<file path="config.mk">
export PLATFORM = asap7
export DESIGN_NAME = motion_executor_flat
export DESIGN_NICKNAME = d
export VERILOG_FILES = /design/src/rtl/motion_executor_if.sv /design/src/rtl/motion_executor.sv /design/src/flat_wrapper.sv
export SDC_FILE = /design/constraint.sdc
export NUM_CORES = 1
export LEC_CHECK = 0
export CORE_MARGIN = 0.75
export CORE_UTILIZATION = 60
export CORNER = BC
export DETAILED_ROUTE_END_ITERATION = 16
export DONT_BUFFER_PORTS = 1
export PLACE_DENSITY_LB_ADDON = 0.08
export SLEW_MARGIN = 20
export SYNTH_ARGS = -nofsm -noshare
export SYNTH_HDL_FRONTEND = slang
export SYNTH_SLANG_ARGS = --single-unit
</file>
<file path="constraint.sdc">
# times in ps, capacitances in fF
create_clock -name clk -period 384 [get_ports clk]
set_input_delay 19.2 -clock clk [delete_from_list [all_inputs] [get_ports clk]]
set_output_delay 19.2 -clock clk [all_outputs]
set_load 3 [all_outputs]
</file>
<file path="src/rtl/motion_executor_if.sv">
// motion_executor_if: command/speed bus from the motion-decision layer plus wheel drive and spin status back
interface motion_executor_if;
    logic       enable;
    logic [9:0] motion_command;
    logic [2:0] speed;
    logic       left_dir;
    logic       right_dir;
    logic       left_pwm;
    logic       right_pwm;
    logic       done_spin;
    logic       busy;

    modport master (
        output enable, motion_command, speed,
        input  left_dir, right_dir, left_pwm, right_pwm, done_spin, busy
    );

    modport slave (
        input  enable, motion_command, speed,
        output left_dir, right_dir, left_pwm, right_pwm, done_spin, busy
    );
endinterface

</file>
<file path="src/rtl/motion_executor.sv">
// motion_executor: turns motion commands into wheel dir/PWM, times spins and holds done_spin; MOTION_BRAKE_EN adds a brake interval before spins entered from DRIVE
module motion_executor #(
    parameter int TICKS_PER_DEG = 4,
    parameter int PWM_DIV       = 1,
    parameter int BRAKE_CYCLES  = 16
) (
    input logic               clk,
    input logic               rst,
    motion_executor_if.slave  bus
);
`ifdef MOTION_BRAKE_EN
    typedef enum logic [2:0] {IDLE = 3'd0, DRIVE = 3'd1, SPIN = 3'd2, DONE = 3'd3, BRAKE = 3'd4} state_t;
`else
    typedef enum logic [2:0] {IDLE = 3'd0, DRIVE = 3'd1, SPIN = 3'd2, DONE = 3'd3} state_t;
`endif

    state_t      state_q, state_d;
    logic [31:0] cnt_q, cnt_d;
    logic [9:0]  lcmd_q, lcmd_d;
    logic        dir_q, dir_d;
    logic [8:0]  mag_q, mag_d;
    logic [1:0]  slot_q, slot_d;
    logic [31:0] pre_q, pre_d;
`ifdef MOTION_BRAKE_EN
    logic [31:0] brk_q, brk_d;
`endif
    logic        left_dir_q, left_dir_d;
    logic        right_dir_q, right_dir_d;
    logic        left_pwm_q, left_pwm_d;
    logic        right_pwm_q, right_pwm_d;
    logic        done_q, done_d;
    logic        busy_q, busy_d;

    logic        cmd_nz;
    logic [8:0]  mag_in;
    logic        latch;
    logic        drive_n, spin_n;
    logic [1:0]  duty;

    assign cmd_nz = |bus.motion_command;
    assign mag_in = bus.motion_command[8:0] > 9'd360 ? 9'd360 : bus.motion_command[8:0];

    // Next state, spin counter and latched command; disable overrides everything
    always_comb begin
        state_d = state_q;
        cnt_d   = cnt_q;
        lcmd_d  = lcmd_q;
        dir_d   = dir_q;
        mag_d   = mag_q;
        latch   = 1'b0;
`ifdef MOTION_BRAKE_EN
        brk_d   = brk_q;
`endif
        case (state_q)
            IDLE: begin
                state_d = cmd_nz ? SPIN : DRIVE;
                latch   = cmd_nz;
            end
            DRIVE: begin
                if (cmd_nz) begin
`ifdef MOTION_BRAKE_EN
                    state_d = BRAKE;
                    brk_d   = '0;
`else
                    state_d = SPIN;
`endif
                    latch   = 1'b1;
                end
            end
`ifdef MOTION_BRAKE_EN
            BRAKE: begin
                if (brk_q == 32'(BRAKE_CYCLES - 1)) state_d = SPIN;
                else brk_d = brk_q + 32'd1;
            end
`endif
            SPIN: begin
                if (cnt_q == '0) state_d = DONE;
                else cnt_d = cnt_q - 32'd1;
            end
            DONE: begin
                if (!cmd_nz) state_d = DRIVE;
                else if (bus.motion_command != lcmd_q) begin
                    state_d = SPIN;
                    latch   = 1'b1;
                end
            end
            default: state_d = IDLE;
        endcase
        if (latch && bus.enable) begin
            lcmd_d = bus.motion_command;
            dir_d  = bus.motion_command[9];
            mag_d  = mag_in;
            cnt_d  = 32'(mag_in) * 32'(TICKS_PER_DEG);
        end
        if (!bus.enable) begin
            state_d = IDLE;
            cnt_d   = '0;
        end
    end

    // Free-running PWM slot counter advanced by the prescaler
    always_comb begin
        pre_d  = pre_q == 32'(PWM_DIV - 1) ? '0 : pre_q + 32'd1;
        slot_d = pre_q == 32'(PWM_DIV - 1) ? slot_q + 2'd1 : slot_q;
    end

    // Moore outputs from the next state so they change on the same edge as the state
    always_comb begin
        drive_n     = state_d == DRIVE;
        spin_n      = state_d == SPIN;
        duty        = spin_n ? 2'd3 : drive_n ? bus.speed[1:0] : 2'd0;
        left_dir_d  = spin_n ? ~dir_d : drive_n & ~bus.speed[2];
        right_dir_d = spin_n ? dir_d : drive_n & ~bus.speed[2];
        left_pwm_d  = slot_d < duty;
        right_pwm_d = slot_d < duty;
        done_d      = state_d == DONE;
`ifdef MOTION_BRAKE_EN
        busy_d      = spin_n | (state_d == BRAKE);
`else
        busy_d      = spin_n;
`endif
    end

    // State, datapath and output registers
    always_ff @(posedge clk) begin
        if (rst) begin
            state_q     <= IDLE;
            cnt_q       <= '0;
            lcmd_q      <= '0;
            dir_q       <= 1'b0;
            mag_q       <= '0;
            slot_q      <= '0;
            pre_q       <= '0;
`ifdef MOTION_BRAKE_EN
            brk_q       <= '0;
`endif
            left_dir_q  <= 1'b0;
            right_dir_q <= 1'b0;
            left_pwm_q  <= 1'b0;
            right_pwm_q <= 1'b0;
            done_q      <= 1'b0;
            busy_q      <= 1'b0;
        end else begin
            state_q     <= state_d;
            cnt_q       <= cnt_d;
            lcmd_q      <= lcmd_d;
            dir_q       <= dir_d;
            mag_q       <= mag_d;
            slot_q      <= slot_d;
            pre_q       <= pre_d;
`ifdef MOTION_BRAKE_EN
            brk_q       <= brk_d;
`endif
            left_dir_q  <= left_dir_d;
            right_dir_q <= right_dir_d;
            left_pwm_q  <= left_pwm_d;
            right_pwm_q <= right_pwm_d;
            done_q      <= done_d;
            busy_q      <= busy_d;
        end
    end

    assign bus.left_dir  = left_dir_q;
    assign bus.right_dir = right_dir_q;
    assign bus.left_pwm  = left_pwm_q;
    assign bus.right_pwm = right_pwm_q;
    assign bus.done_spin = done_q;
    assign bus.busy      = busy_q;
endmodule
</file>
<file path="src/flat_wrapper.sv">
// flat-port wrapper written by rule: the top's interface ports become plain ports
module motion_executor_flat 
#(
    parameter int TICKS_PER_DEG = 4,
    parameter int PWM_DIV       = 1,
    parameter int BRAKE_CYCLES  = 16
)
  (clk, rst, bus_enable, bus_motion_command, bus_speed, bus_left_dir, bus_right_dir, bus_left_pwm, bus_right_pwm, bus_done_spin, bus_busy);
  motion_executor_if bus_i ();
  input logic clk;
  input logic rst;
  input wire logic [$bits(bus_i.enable)-1:0] bus_enable;
  input wire logic [$bits(bus_i.motion_command)-1:0] bus_motion_command;
  input wire logic [$bits(bus_i.speed)-1:0] bus_speed;
  output wire logic [$bits(bus_i.left_dir)-1:0] bus_left_dir;
  output wire logic [$bits(bus_i.right_dir)-1:0] bus_right_dir;
  output wire logic [$bits(bus_i.left_pwm)-1:0] bus_left_pwm;
  output wire logic [$bits(bus_i.right_pwm)-1:0] bus_right_pwm;
  output wire logic [$bits(bus_i.done_spin)-1:0] bus_done_spin;
  output wire logic [$bits(bus_i.busy)-1:0] bus_busy;
  assign bus_i.enable = bus_enable;
  assign bus_i.motion_command = bus_motion_command;
  assign bus_i.speed = bus_speed;
  assign bus_left_dir = bus_i.left_dir;
  assign bus_right_dir = bus_i.right_dir;
  assign bus_left_pwm = bus_i.left_pwm;
  assign bus_right_pwm = bus_i.right_pwm;
  assign bus_done_spin = bus_i.done_spin;
  assign bus_busy = bus_i.busy;
  motion_executor #(.TICKS_PER_DEG(TICKS_PER_DEG), .PWM_DIV(PWM_DIV), .BRAKE_CYCLES(BRAKE_CYCLES)) u_core (.clk(clk), .rst(rst), .bus(bus_i));
endmodule
</file>
==> run_results.csv, run 1 <==
group,metric,value,unit
synth,synth.top_cells.by_count,"84 x DFFHQNx1, 35 x AND2x2, 35 x AND3x1",
synth,syn_area,58.82,sq um
place,port_buffers,0,
cts,cts_buffer_depth,2,
synth,ys_dominant_reg_cell,"DFFHQNx1",
worst_setup_path,crit_chain,"AO22x1, OR5x1, OR5x1, NAND2x1, NAND2x1, OA211x2, AOI21x1, BUFx2",
global_routing,grt_pass1_vias,3836,
worst_setup_path,crit_path_end_kind,"flop",
timing,grt_setup_unrepaired,"no",
finish,layout.nets,483,
cts,clkLatencyLatePin,49,ps
synth,yosysMostFrequentCell,"DFFHQNx1",
synth,post_synth_num_cell_types,35,
synth,syn_nets,444,
synth,netlist_instances,428,
timing,finalCritPeriodShare,0.8000,
timing,fin_crit,307.2,ps
status,outcome,"finished clean",
timing,skew,4.577,ps
routing,firstDrtPassIters,3,
worst_setup_path,required,425,ps
floorplanning,io_pins,22,
worst_setup_path,crit_slowest_cell,"NAND2x1",
worst_setup_path,cp-start-kind,"flop",
cts,cts_tree,"built",
synth,netlist_top_cells_area,"DFFHQNx1 42%, AND2x2 5.2%, AND3x1 5.2%, NAND2x1 5.1%, XNOR2x2 4.1%",
worst_setup_path,worst_ep_arrival_time,348,ps
floorplanning,rows,36,
finish,insertedDiodeCount,0,
cts,cts-root-buf,"BUFx2",
timing,setup_viol,0,
global_routing,grt_pass1_wl,1663,um
synth,synth_top_area_frac,0.4165,
timing,worst_pin_slew,108.4,ps
timing,hold_viol,0,
floorplanning,die_width,11.40,um
global_routing,grt_usage,0.09370,
synth,yosysWarnings,1,
power,p_per_area,9808,nW/um^2
power,p_leak,41.30,nW
worst_setup_path,slowest_delay,55,ps
synth,synth_top_cell_by_area,"DFFHQNx1",
place,place.gp.congestion,0.5394,
finish,drive_gt1_frac,0.3750,
finish,area_delta_synth_final,9.866,%
synth,synth.yosys.seq_area_share,0.4165,
floorplanning,die_y,11.40,um
flow_run,maxCapViolations,0,
worst_setup_path,cp_max_fo,18,
routing,viasPerCell,7.259,
finish,fillers,512,
synth,async_flop_share,0,
place,dp_hpwl,658.7,um
timing,max_slew_margin,0.6614,
worst_setup_path,path_class,"reg2reg",
timing,tns,0,ps
cts,cts_buffers,9,
floorplanning,initial_core_util,0.6123,
routing,final_antenna_net_count,0,
place,placed_area,60.07,sq um
cts,cts_sinks,84,
synth,ys_ff_latch,84,
finish,fin_area,64.62,sq um
worst_hold_path,hold_class,"in2reg",
power,peakVddDrop,3.741,mV
timing,fmax,3255,MHz
routing,finalWirelength,974,um
routing,route.detailed.drc,0,
floorplanning,core_area,96.05,sq um
routing,vias,3949,
cts,cts_max_level,3,
timing,slew_violations,0,
cts,clk_pin_slew_worst_paths,32,ps
routing,drt_iter0_drc,143,
synth,avgSynthCellArea,0.1374,sq um
floorplanning,dieArea,130.0,sq um
routing,wl_per_cell,1.790,um
cts,ctsResizeCount,0,
global_routing,gr-total-overflow,0,
global_routing,grt_max_degree,24,
cts,cts_setup_buffers,0,
[per-layer routing]
metal / wire (um) / vias to the layer above / global-route usage
M1: - / 1614 / -
M3: 468 / 158 / 0.1858
M7: 0 / - / 0
M4: 68 / 26 / 0.02767
M5: 22 / 0 / 0.02277
M6: 0 / 0 / 0
M2: 414 / 2151 / 0.2198
[stage by stage]
stage,total power [W],hold slack [ps],setup slack (ps),utilization,std cells
final,0.0006338,2.243,76.79,0.6727,544
after global routing,0.0006504,0.4941,70.07,0.6727,544
after CTS,0.0006350,1.277,78.98,0.6712,542
after detailed placement,0.0004305,15.06,84.49,0.6254,488
after global placement,0.0004300,15.00,88.33,0.6254,488
after floorplan,0.0004259,14.46,95.34,-,428
[cells by family after synthesis]
| family | share of synthesized area |
|---|---|
| xor+xnor | 0.05726 |
| flops | 0.4165 |
| compound gates | 0.1658 |
| simple gates | 0.3304 |
| buf+inv | 0.03000 |
[registers in the layout, summed over array words and instances, names as in the netlist]
signal                flops
u_core.bus.busy           1
u_core.cnt_q             32
u_core.lcmd_q            10
u_core.state_q            2
u_core.bus.right_dir      1
u_core.bus.left_pwm       1
u_core.dir_q              1
u_core.bus.done_spin      1
u_core.pre_q             32
u_core.bus.left_dir       1
u_core.slot_q             2
[final timing paths]
kind                      endpoint             startpoint  cells past startpoint  slack [ps]
setup / recovery   u_core.cnt_q[4]       u_core.lcmd_q[4]                      8          77
hold / removal     u_core.cnt_q[9]  bus_motion_command[7]                      5           2
setup reg to reg   u_core.cnt_q[4]       u_core.lcmd_q[4]                      8          77
hold reg to reg   u_core.cnt_q[31]       u_core.cnt_q[31]                      1          40
[worst max-delay path, delay by kind of cell (launching register included)]
kind	cells	cell delay [ps]
compound gates	3	67
buf+inv	1	16
flops	1	49
simple gates	4	164
[layout by cell type, fill, tap and decap left out, types with 6 or more instances in the layout]
master,Yosys,routed
DFFHQNx1,84,84
BUFx2,14,50
AND3x1,35,35
AND2x2,35,35
NAND2x1,34,34
OA21x2,22,22
AND4x1,21,21
NOR2x1,20,20
INVx1,17,17
OR3x1,17,17
OA211x2,16,16
XNOR2x2,15,15
AOI21x1,14,14
OR2x2,13,13
AO21x1,12,12
AND5x1,9,9
OR4x1,6,6
OAI21x1,6,6
XOR2x2,6,6
[power by group]
| group | switching [W] | internal (W) | total, W |
|---|---|---|---|
| Sequential | 0.00000797 | 0.000337 | 0.000345 |
| Combinational | 0.0000405 | 0.0000440 | 0.0000845 |
| Clock | 0.000121 | 0.0000833 | 0.000204 |
[area by class of cell]
type,count,area (sq um),share of cell area
multi-input combinational,313,32.56,0.5038
sequential,84,24.49,0.3791
timing repair buffer,42,3.091,0.04783
clock buffer,12,1.283,0.01986
clock inverter,4,0.3499,0.005415
inverter,17,0.7436,0.01151
tap,72,2.100,0.03249
[timing repair]
| action | in CTS | in global routing |
|---|---|---|
| setup endpoints to repair | 0 | 0 |
| endpoints found under the hold margin | 29 | 2 |
| hold buffers | 38 | 2 |
No activity file was read; power rests on OpenSTA's default activity.
==> run 2, diff against run 1 <==
==> constraint.sdc (replaced) <==
# times in ps, capacitances in fF
create_clock -name clk -period 310 [get_ports clk]
set_input_delay 15.5 -clock clk [delete_from_list [all_inputs] [get_ports clk]]
set_output_delay 15.5 -clock clk [all_outputs]
set_load 3 [all_outputs]
==> run 2 against run 1 <==
Net effect: largest cell class unchanged; routed wire length is 1.3% lower; utilization is 0.88 points higher; clock-buffer cell count unchanged; sequential power grew 24%; register-to-register slack got worse by 61 ps; highest routed layer unchanged; total power is 24% higher; worst setup slack got worse by 61 ps; sequential share of layout area fell by 0.49 points.
==> run_results.csv, run 2 (synthesis results as in run 1) <==
group,metric,value,unit
floorplanning,core_area,96.05,sq um
timing,fmax,3398,MHz
place,dp_hpwl,641.1,um
cts,cts_buffers,9,
worst_setup_path,worst_ep_arrival_time,335,ps
worst_setup_path,worst_r2r_startpoint,"u_core.pre_q[2]",
finish,area_delta_synth_final,11.30,%
finish,insertedDiodeCount,0,
timing,worst_pin_slew,85.98,ps
floorplanning,die_y,11.40,um
finish,fin_area,65.46,sq um
global_routing,grt_pass1_vias,3852,
worst_setup_path,reg2reg_to,"u_core.pre_q[31]",
floorplanning,die_width,11.40,um
worst_setup_path,slowest_delay,50,ps
cts,clkLatencyLatePin,49,ps
routing,wl_per_cell,1.732,um
global_routing,grt_max_degree,24,
timing,setup_viol,0,
global_routing,gr-total-overflow,0,
timing,skew,4.228,ps
routing,route.detailed.drc,0,
timing,tns,0,ps
global_routing,grt_pass1_wl,1660,um
finish,top_regs,"u_core.cnt_q (32), u_core.pre_q (32), u_core.lcmd_q (10)",
place,place.gp.congestion,0.5253,
power,p_leak,42.10,nW
finish,utilization,0.6815,
place,dp_cells,491,
routing,drt_iter0_drc,125,
worst_setup_path,crit_start,"u_core.pre_q[2]",
worst_setup_path,ff2ff_path_depth,7,
cts,cts_max_level,3,
cts,cts_setup_buffers,0,
timing,holdWs,1.576,ps
floorplanning,rows,36,
power,peakVddDrop,5.888,mV
routing,firstDrtPassIters,2,
worst_setup_path,crit_slowest_cell,"DFFHQNx1",
finish,seqCellArea,24.49,sq um
worst_setup_path,cp_max_fo,6,
routing,final_antenna_net_count,0,
cts,cts-root-buf,"BUFx2",
worst_setup_path,path_class,"reg2reg",
timing,fin_crit,294.3,ps
finish,final_common_cell,"DFFHQNx1",
worst_hold_path,hold_class,"in2reg",
timing,finalCritPeriodShare,0.9493,
finish,multi_input_area,32.56,sq um
timing,slew_violations,0,
worst_hold_path,worstHoldPathCells,4,
worst_setup_path,crit_path_end_kind,"flop",
timing,grt_setup_unrepaired,"no",
finish,layout.nets,494,
flow_run,maxCapViolations,0,
status,outcome,"finished clean",
finish,final_cell_mix,"84 x DFFHQNx1, 58 x BUFx2, 35 x AND3x1, 35 x AND2x2, 34 x NAND2x1",
worst_setup_path,crit_chain,"OR4x2, OR5x2, OR3x2, OR3x2, OR4x2, XOR2x2, AND2x4",
cts,cts_buffer_depth,2,
worst_setup_path,critical_path.endpoint,"u_core.pre_q[31]",
global_routing,grt_usage,0.09326,
timing,hold_viol,0,
cts,cts_sinks,84,
place,placed_area,60.33,sq um
floorplanning,dieArea,130.0,sq um
cts,cts_tree,"built",
floorplanning,io_pins,22,
place,port_buffers,0,
worst_setup_path,cp-start-kind,"flop",
routing,viasPerCell,7.103,
power,p_per_area,12030,nW/um^2
worst_setup_path,reg2reg_slack,16,ps
finish,fillers,470,
timing,max_slew_margin,0.7313,
finish,drive_gt1_frac,0.3892,
finish,fin_cells,555,
floorplanning,initial_core_util,0.6123,
routing,vias,3942,
cts,clk_pin_slew_worst_paths,32,ps
routing,finalWirelength,961,um
worst_setup_path,required,351,ps
## run 2: changes by cell type in the layout (fill, tap and decap cells not counted), sizes merged
cell / before / now
BUF: 54 / 65
## run 2: per-layer routing
layer	GRT usage	vias up	wire, um
M1	-	1636	-
M2	0.2156	2105	399
M3	0.1847	172	463
M4	0.02917	29	75
M5	0.02527	0	22
M6	0	0	0
M7	0	-	0
## run 2: cell type report
cell class / count / share of cell area
tap: 72 / 0.03207
clock buffer: 12 / 0.01960
multi-input combinational: 313 / 0.4973
inverter: 17 / 0.01136
clock inverter: 4 / 0.005345
timing repair buffer: 53 / 0.06013
sequential: 84 / 0.3742
## run 2: worst min path at each step
stage                                     start                 to  slack [ps]
final                     bus_motion_command[7]  u_core.state_q[0]           2
after global routing      bus_motion_command[7]  u_core.state_q[0]         0.5
after CTS                 bus_motion_command[2]   u_core.lcmd_q[2]        0.06
after detailed placement                    rst   u_core.lcmd_q[9]          11
after global placement                      rst   u_core.lcmd_q[9]          11
after floorplan                             rst   u_core.lcmd_q[9]          11
## run 2: stage by stage
stage               setup WS (ps)  total power [W]
CTS                         17.43        0.0007891
floorplan                   21.34        0.0005275
detailed placement          16.98        0.0005331
finish                      15.72        0.0007878
global placement            20.90        0.0005329
global route                11.18        0.0008083
## run 2: critical path, delay by kind of cell (launching register included)
family | cells | cell delay, ps
flops | 1 | 50
simple gates | 6 | 208
xor+xnor | 1 | 26
## run 2: timing repair
| action | 4_1_cts | 5_1_grt |
|---|---|---|
| hold buffers | 45 | 3 |
| resized for setup | 0 | 0 |
| endpoints found under the hold margin | 37 | 2 |
## run 2: report_power, final
group,internal [W],leakage (nW),switching (W)
clock,0.000103,1.24,0.000149
sequential,0.000418,13.8,0.00000984
combinational,0.0000564,27.1,0.0000510
total,0.000577,42.1,0.000210
==> run 3, diff against run 2 <==
--- a/config.mk
+++ b/config.mk
@@ -8,6 +8,7 @@
 export CORE_MARGIN = 0.75
 export CORE_UTILIZATION = 60
 export CORNER = BC
+export CTS_BUF_LIST = BUFx8_ASAP7_75t_R
 export DETAILED_ROUTE_END_ITERATION = 16
 export DONT_BUFFER_PORTS = 1
 export PLACE_DENSITY_LB_ADDON = 0.08
==> run 3 against run 2 <==
Net effect: highest routed layer unchanged; final area is 1.1% lower; register-to-register slack better by 4 ps; sequential cell count stayed put; routed wire length is 0.73% lower; utilization is 0.74 points lower; critical path type unchanged; critical endpoint unchanged; via count is 1.8% lower; fmax is 1.5% higher; first-iteration DRC count is 30% lower.
==> run_results.csv, run 3 (synthesis results as in run 1) <==
group,metric,value,unit
status,outcome,"finished clean",
routing,vias,3870,
floorplanning,rows,36,
worst_setup_path,slowest_delay,49,ps
worst_setup_path,worst_r2r_startpoint,"u_core.pre_q[2]",
routing,drt_iter0_drc,88,
finish,fillers,462,
finish,final_common_cell,"DFFHQNx1",
worst_setup_path,cp_max_fo,6,
place,dp_hpwl,641.1,um
global_routing,grt_pass1_wl,1648,um
cts,cts_sinks,84,
cts,cts_setup_buffers,0,
timing,max_slew_margin,0.7313,
timing,setup_viol,0,
routing,viasPerCell,7.207,
timing,fmax,3448,MHz
routing,wl_m2,404,um
worst_hold_path,holdPathEnd,"u_core.slot_q[1]",
timing,grt_setup_unrepaired,"no",
floorplanning,initial_core_util,0.6123,
cts,cts-root-buf,"BUFx8",
worst_setup_path,reg2reg_to,"u_core.pre_q[31]",
routing,route.detailed.drc,0,
worst_setup_path,worst_ep_arrival_time,323,ps
finish,fin_cells,537,
power,p_leak,41.86,nW
flow_run,maxCapViolations,0,
floorplanning,die_y,11.40,um
timing,tns,0,ps
power,clkPwrFrac,0.369,
floorplanning,core_area,96.05,sq um
global_routing,grt_usage,0.09253,
worst_hold_path,hold_class,"in2reg",
power,combPwrFrac,0.120,
worst_hold_path,worstHoldPathCells,2,
global_routing,grt_max_degree,24,
timing,fin_crit,290.0,ps
global_routing,gr-total-overflow,0,
finish,multi_input_area,32.56,sq um
routing,finalWirelength,954,um
routing,firstDrtPassIters,2,
finish,drive_gt1_frac,0.3634,
power,power.internal,0.0006297,W
place,place.gp.congestion,0.5253,
global_routing,grt_pass1_vias,3778,
routing,dr_wl_m4,70,um
power,power,0.0008433,W
power,p_per_area,13020,nW/um^2
worst_setup_path,crit_slowest_cell,"OR5x2",
finish,final_cell_mix,"84 x DFFHQNx1, 35 x AND3x1, 35 x AND2x2",
cts,cts_max_level,3,
floorplanning,dieArea,130.0,sq um
routing,wl_m3,460,um
place,port_buffers,0,
floorplanning,die_width,11.40,um
routing,wl_per_cell,1.777,um
cts,cts_buffers,9,
power,sw_frac_of_total,0.2532,
timing,slew_violations,0,
place,dp_cells,491,
power,switchingPower,0.0002135,W
timing,hold_viol,0,
worst_setup_path,path_class,"reg2reg",
timing,skew,2.895,ps
timing,worst_pin_slew,86.00,ps
cts,clk_pin_slew_worst_paths,14,ps
worst_setup_path,crit_path_end_kind,"flop",
cts,clkLatencyLatePin,42,ps
power,peakVddDrop,8.180,mV
finish,area_delta_synth_final,10.09,%
worst_setup_path,reg2reg_slack,20,ps
cts,cts_tree,"built",
timing,finalCritPeriodShare,0.9355,
worst_hold_path,hold_start,"rst",
finish,layout.nets,476,
worst_setup_path,worst-path-buf-inv,0,
finish,insertedDiodeCount,0,
worst_setup_path,cp-start-kind,"flop",
finish,seqCellArea,24.49,sq um
finish,top_regs,"u_core.cnt_q (32), u_core.pre_q (32), u_core.lcmd_q (10)",
power,seqPwrFrac,0.510,
cts,cts_buffer_depth,2,
routing,final_antenna_net_count,0,
worst_setup_path,cpLargestDelayFamily,"simple AND/OR/NAND/NOR gates",
floorplanning,io_pins,22,
worst_setup_path,crit_chain,"OR4x2, OR5x2, OR3x2, OR3x2, OR4x2, XOR2x2, AND2x4",
worst_setup_path,ff2ff_path_depth,7,
worst_setup_path,required,343,ps
run 3: changes by cell type in the layout (fill, tap and decap cells not counted), sizes merged:
cell / previous run / this run
INV: 21 / 23
BUF: 65 / 45
run 3: routing by layer:
| metal | share of wire | GRT usage | vias to the layer above |
|---|---|---|---|
| M7 | 0 | 0 | - |
| M6 | 0 | 0 | 0 |
| M5 | 0.020 | 0.01653 | 0 |
| M4 | 0.073 | 0.03368 | 26 |
| M3 | 0.48 | 0.1863 | 157 |
| M2 | 0.42 | 0.2135 | 2087 |
| M1 | - | - | 1600 |
run 3: through the flow:
stage	utilization	worst slack, ps	hold WS [ps]	cell area [sq um]
after global routing	0.6741	15.97	2.047	64.75
final	0.6741	19.99	1.611	64.75
after floorplan	-	21.34	10.76	58.82
after CTS	0.6741	21.01	1.076	64.75
after detailed placement	0.6281	16.98	11.38	60.33
after global placement	0.6281	20.90	11.28	60.33
run 3: cell type report:
type | instances | share of cell area
inverter | 17 | 0.01148
tap | 72 | 0.03243
multi-input combinational | 313 | 0.5028
timing repair buffer | 35 | 0.04053
clock inverter | 6 | 0.007431
clock buffer | 10 | 0.02702
sequential | 84 | 0.3783
run 3: what timing repair did:
action | 4_1_cts | 5_1_grt
endpoints found under the hold margin | 24 | 0
hold buffers | 30 | 0
gates resized for setup | 0 | 0
run 3: how the worst max path moves through the flow:
stage                    start                to  depth (start not counted)
2_1_floorplan  u_core.pre_q[0]  u_core.pre_q[31]                          7
3_3_place_gp   u_core.pre_q[2]  u_core.pre_q[31]                          7
3_5_place_dp   u_core.pre_q[2]  u_core.pre_q[31]                          7
4_1_cts        u_core.pre_q[2]  u_core.pre_q[31]                          7
5_1_grt        u_core.pre_q[2]  u_core.pre_q[31]                          7
6_report       u_core.pre_q[2]  u_core.pre_q[31]                          7
run 3: power by group through the flow:
stage	Combinational, W	Sequential (W)	Clock [W]
6_report	0.000101	0.000430	0.000312
5_1_grt	0.000106	0.000431	0.000326
4_1_cts	0.000101	0.000430	0.000314
3_5_place_dp	0.0000898	0.000443	0
3_3_place_gp	0.0000896	0.000443	0
2_1_floorplan	0.0000854	0.000442	0
run 3: worst register-to-register path: cells and delay by family (launching register included):
family                    cells  stage delay [ps]
and+or+nand+nor               6              211
DFF                           1               46
xor gates and xnor gates      1               26
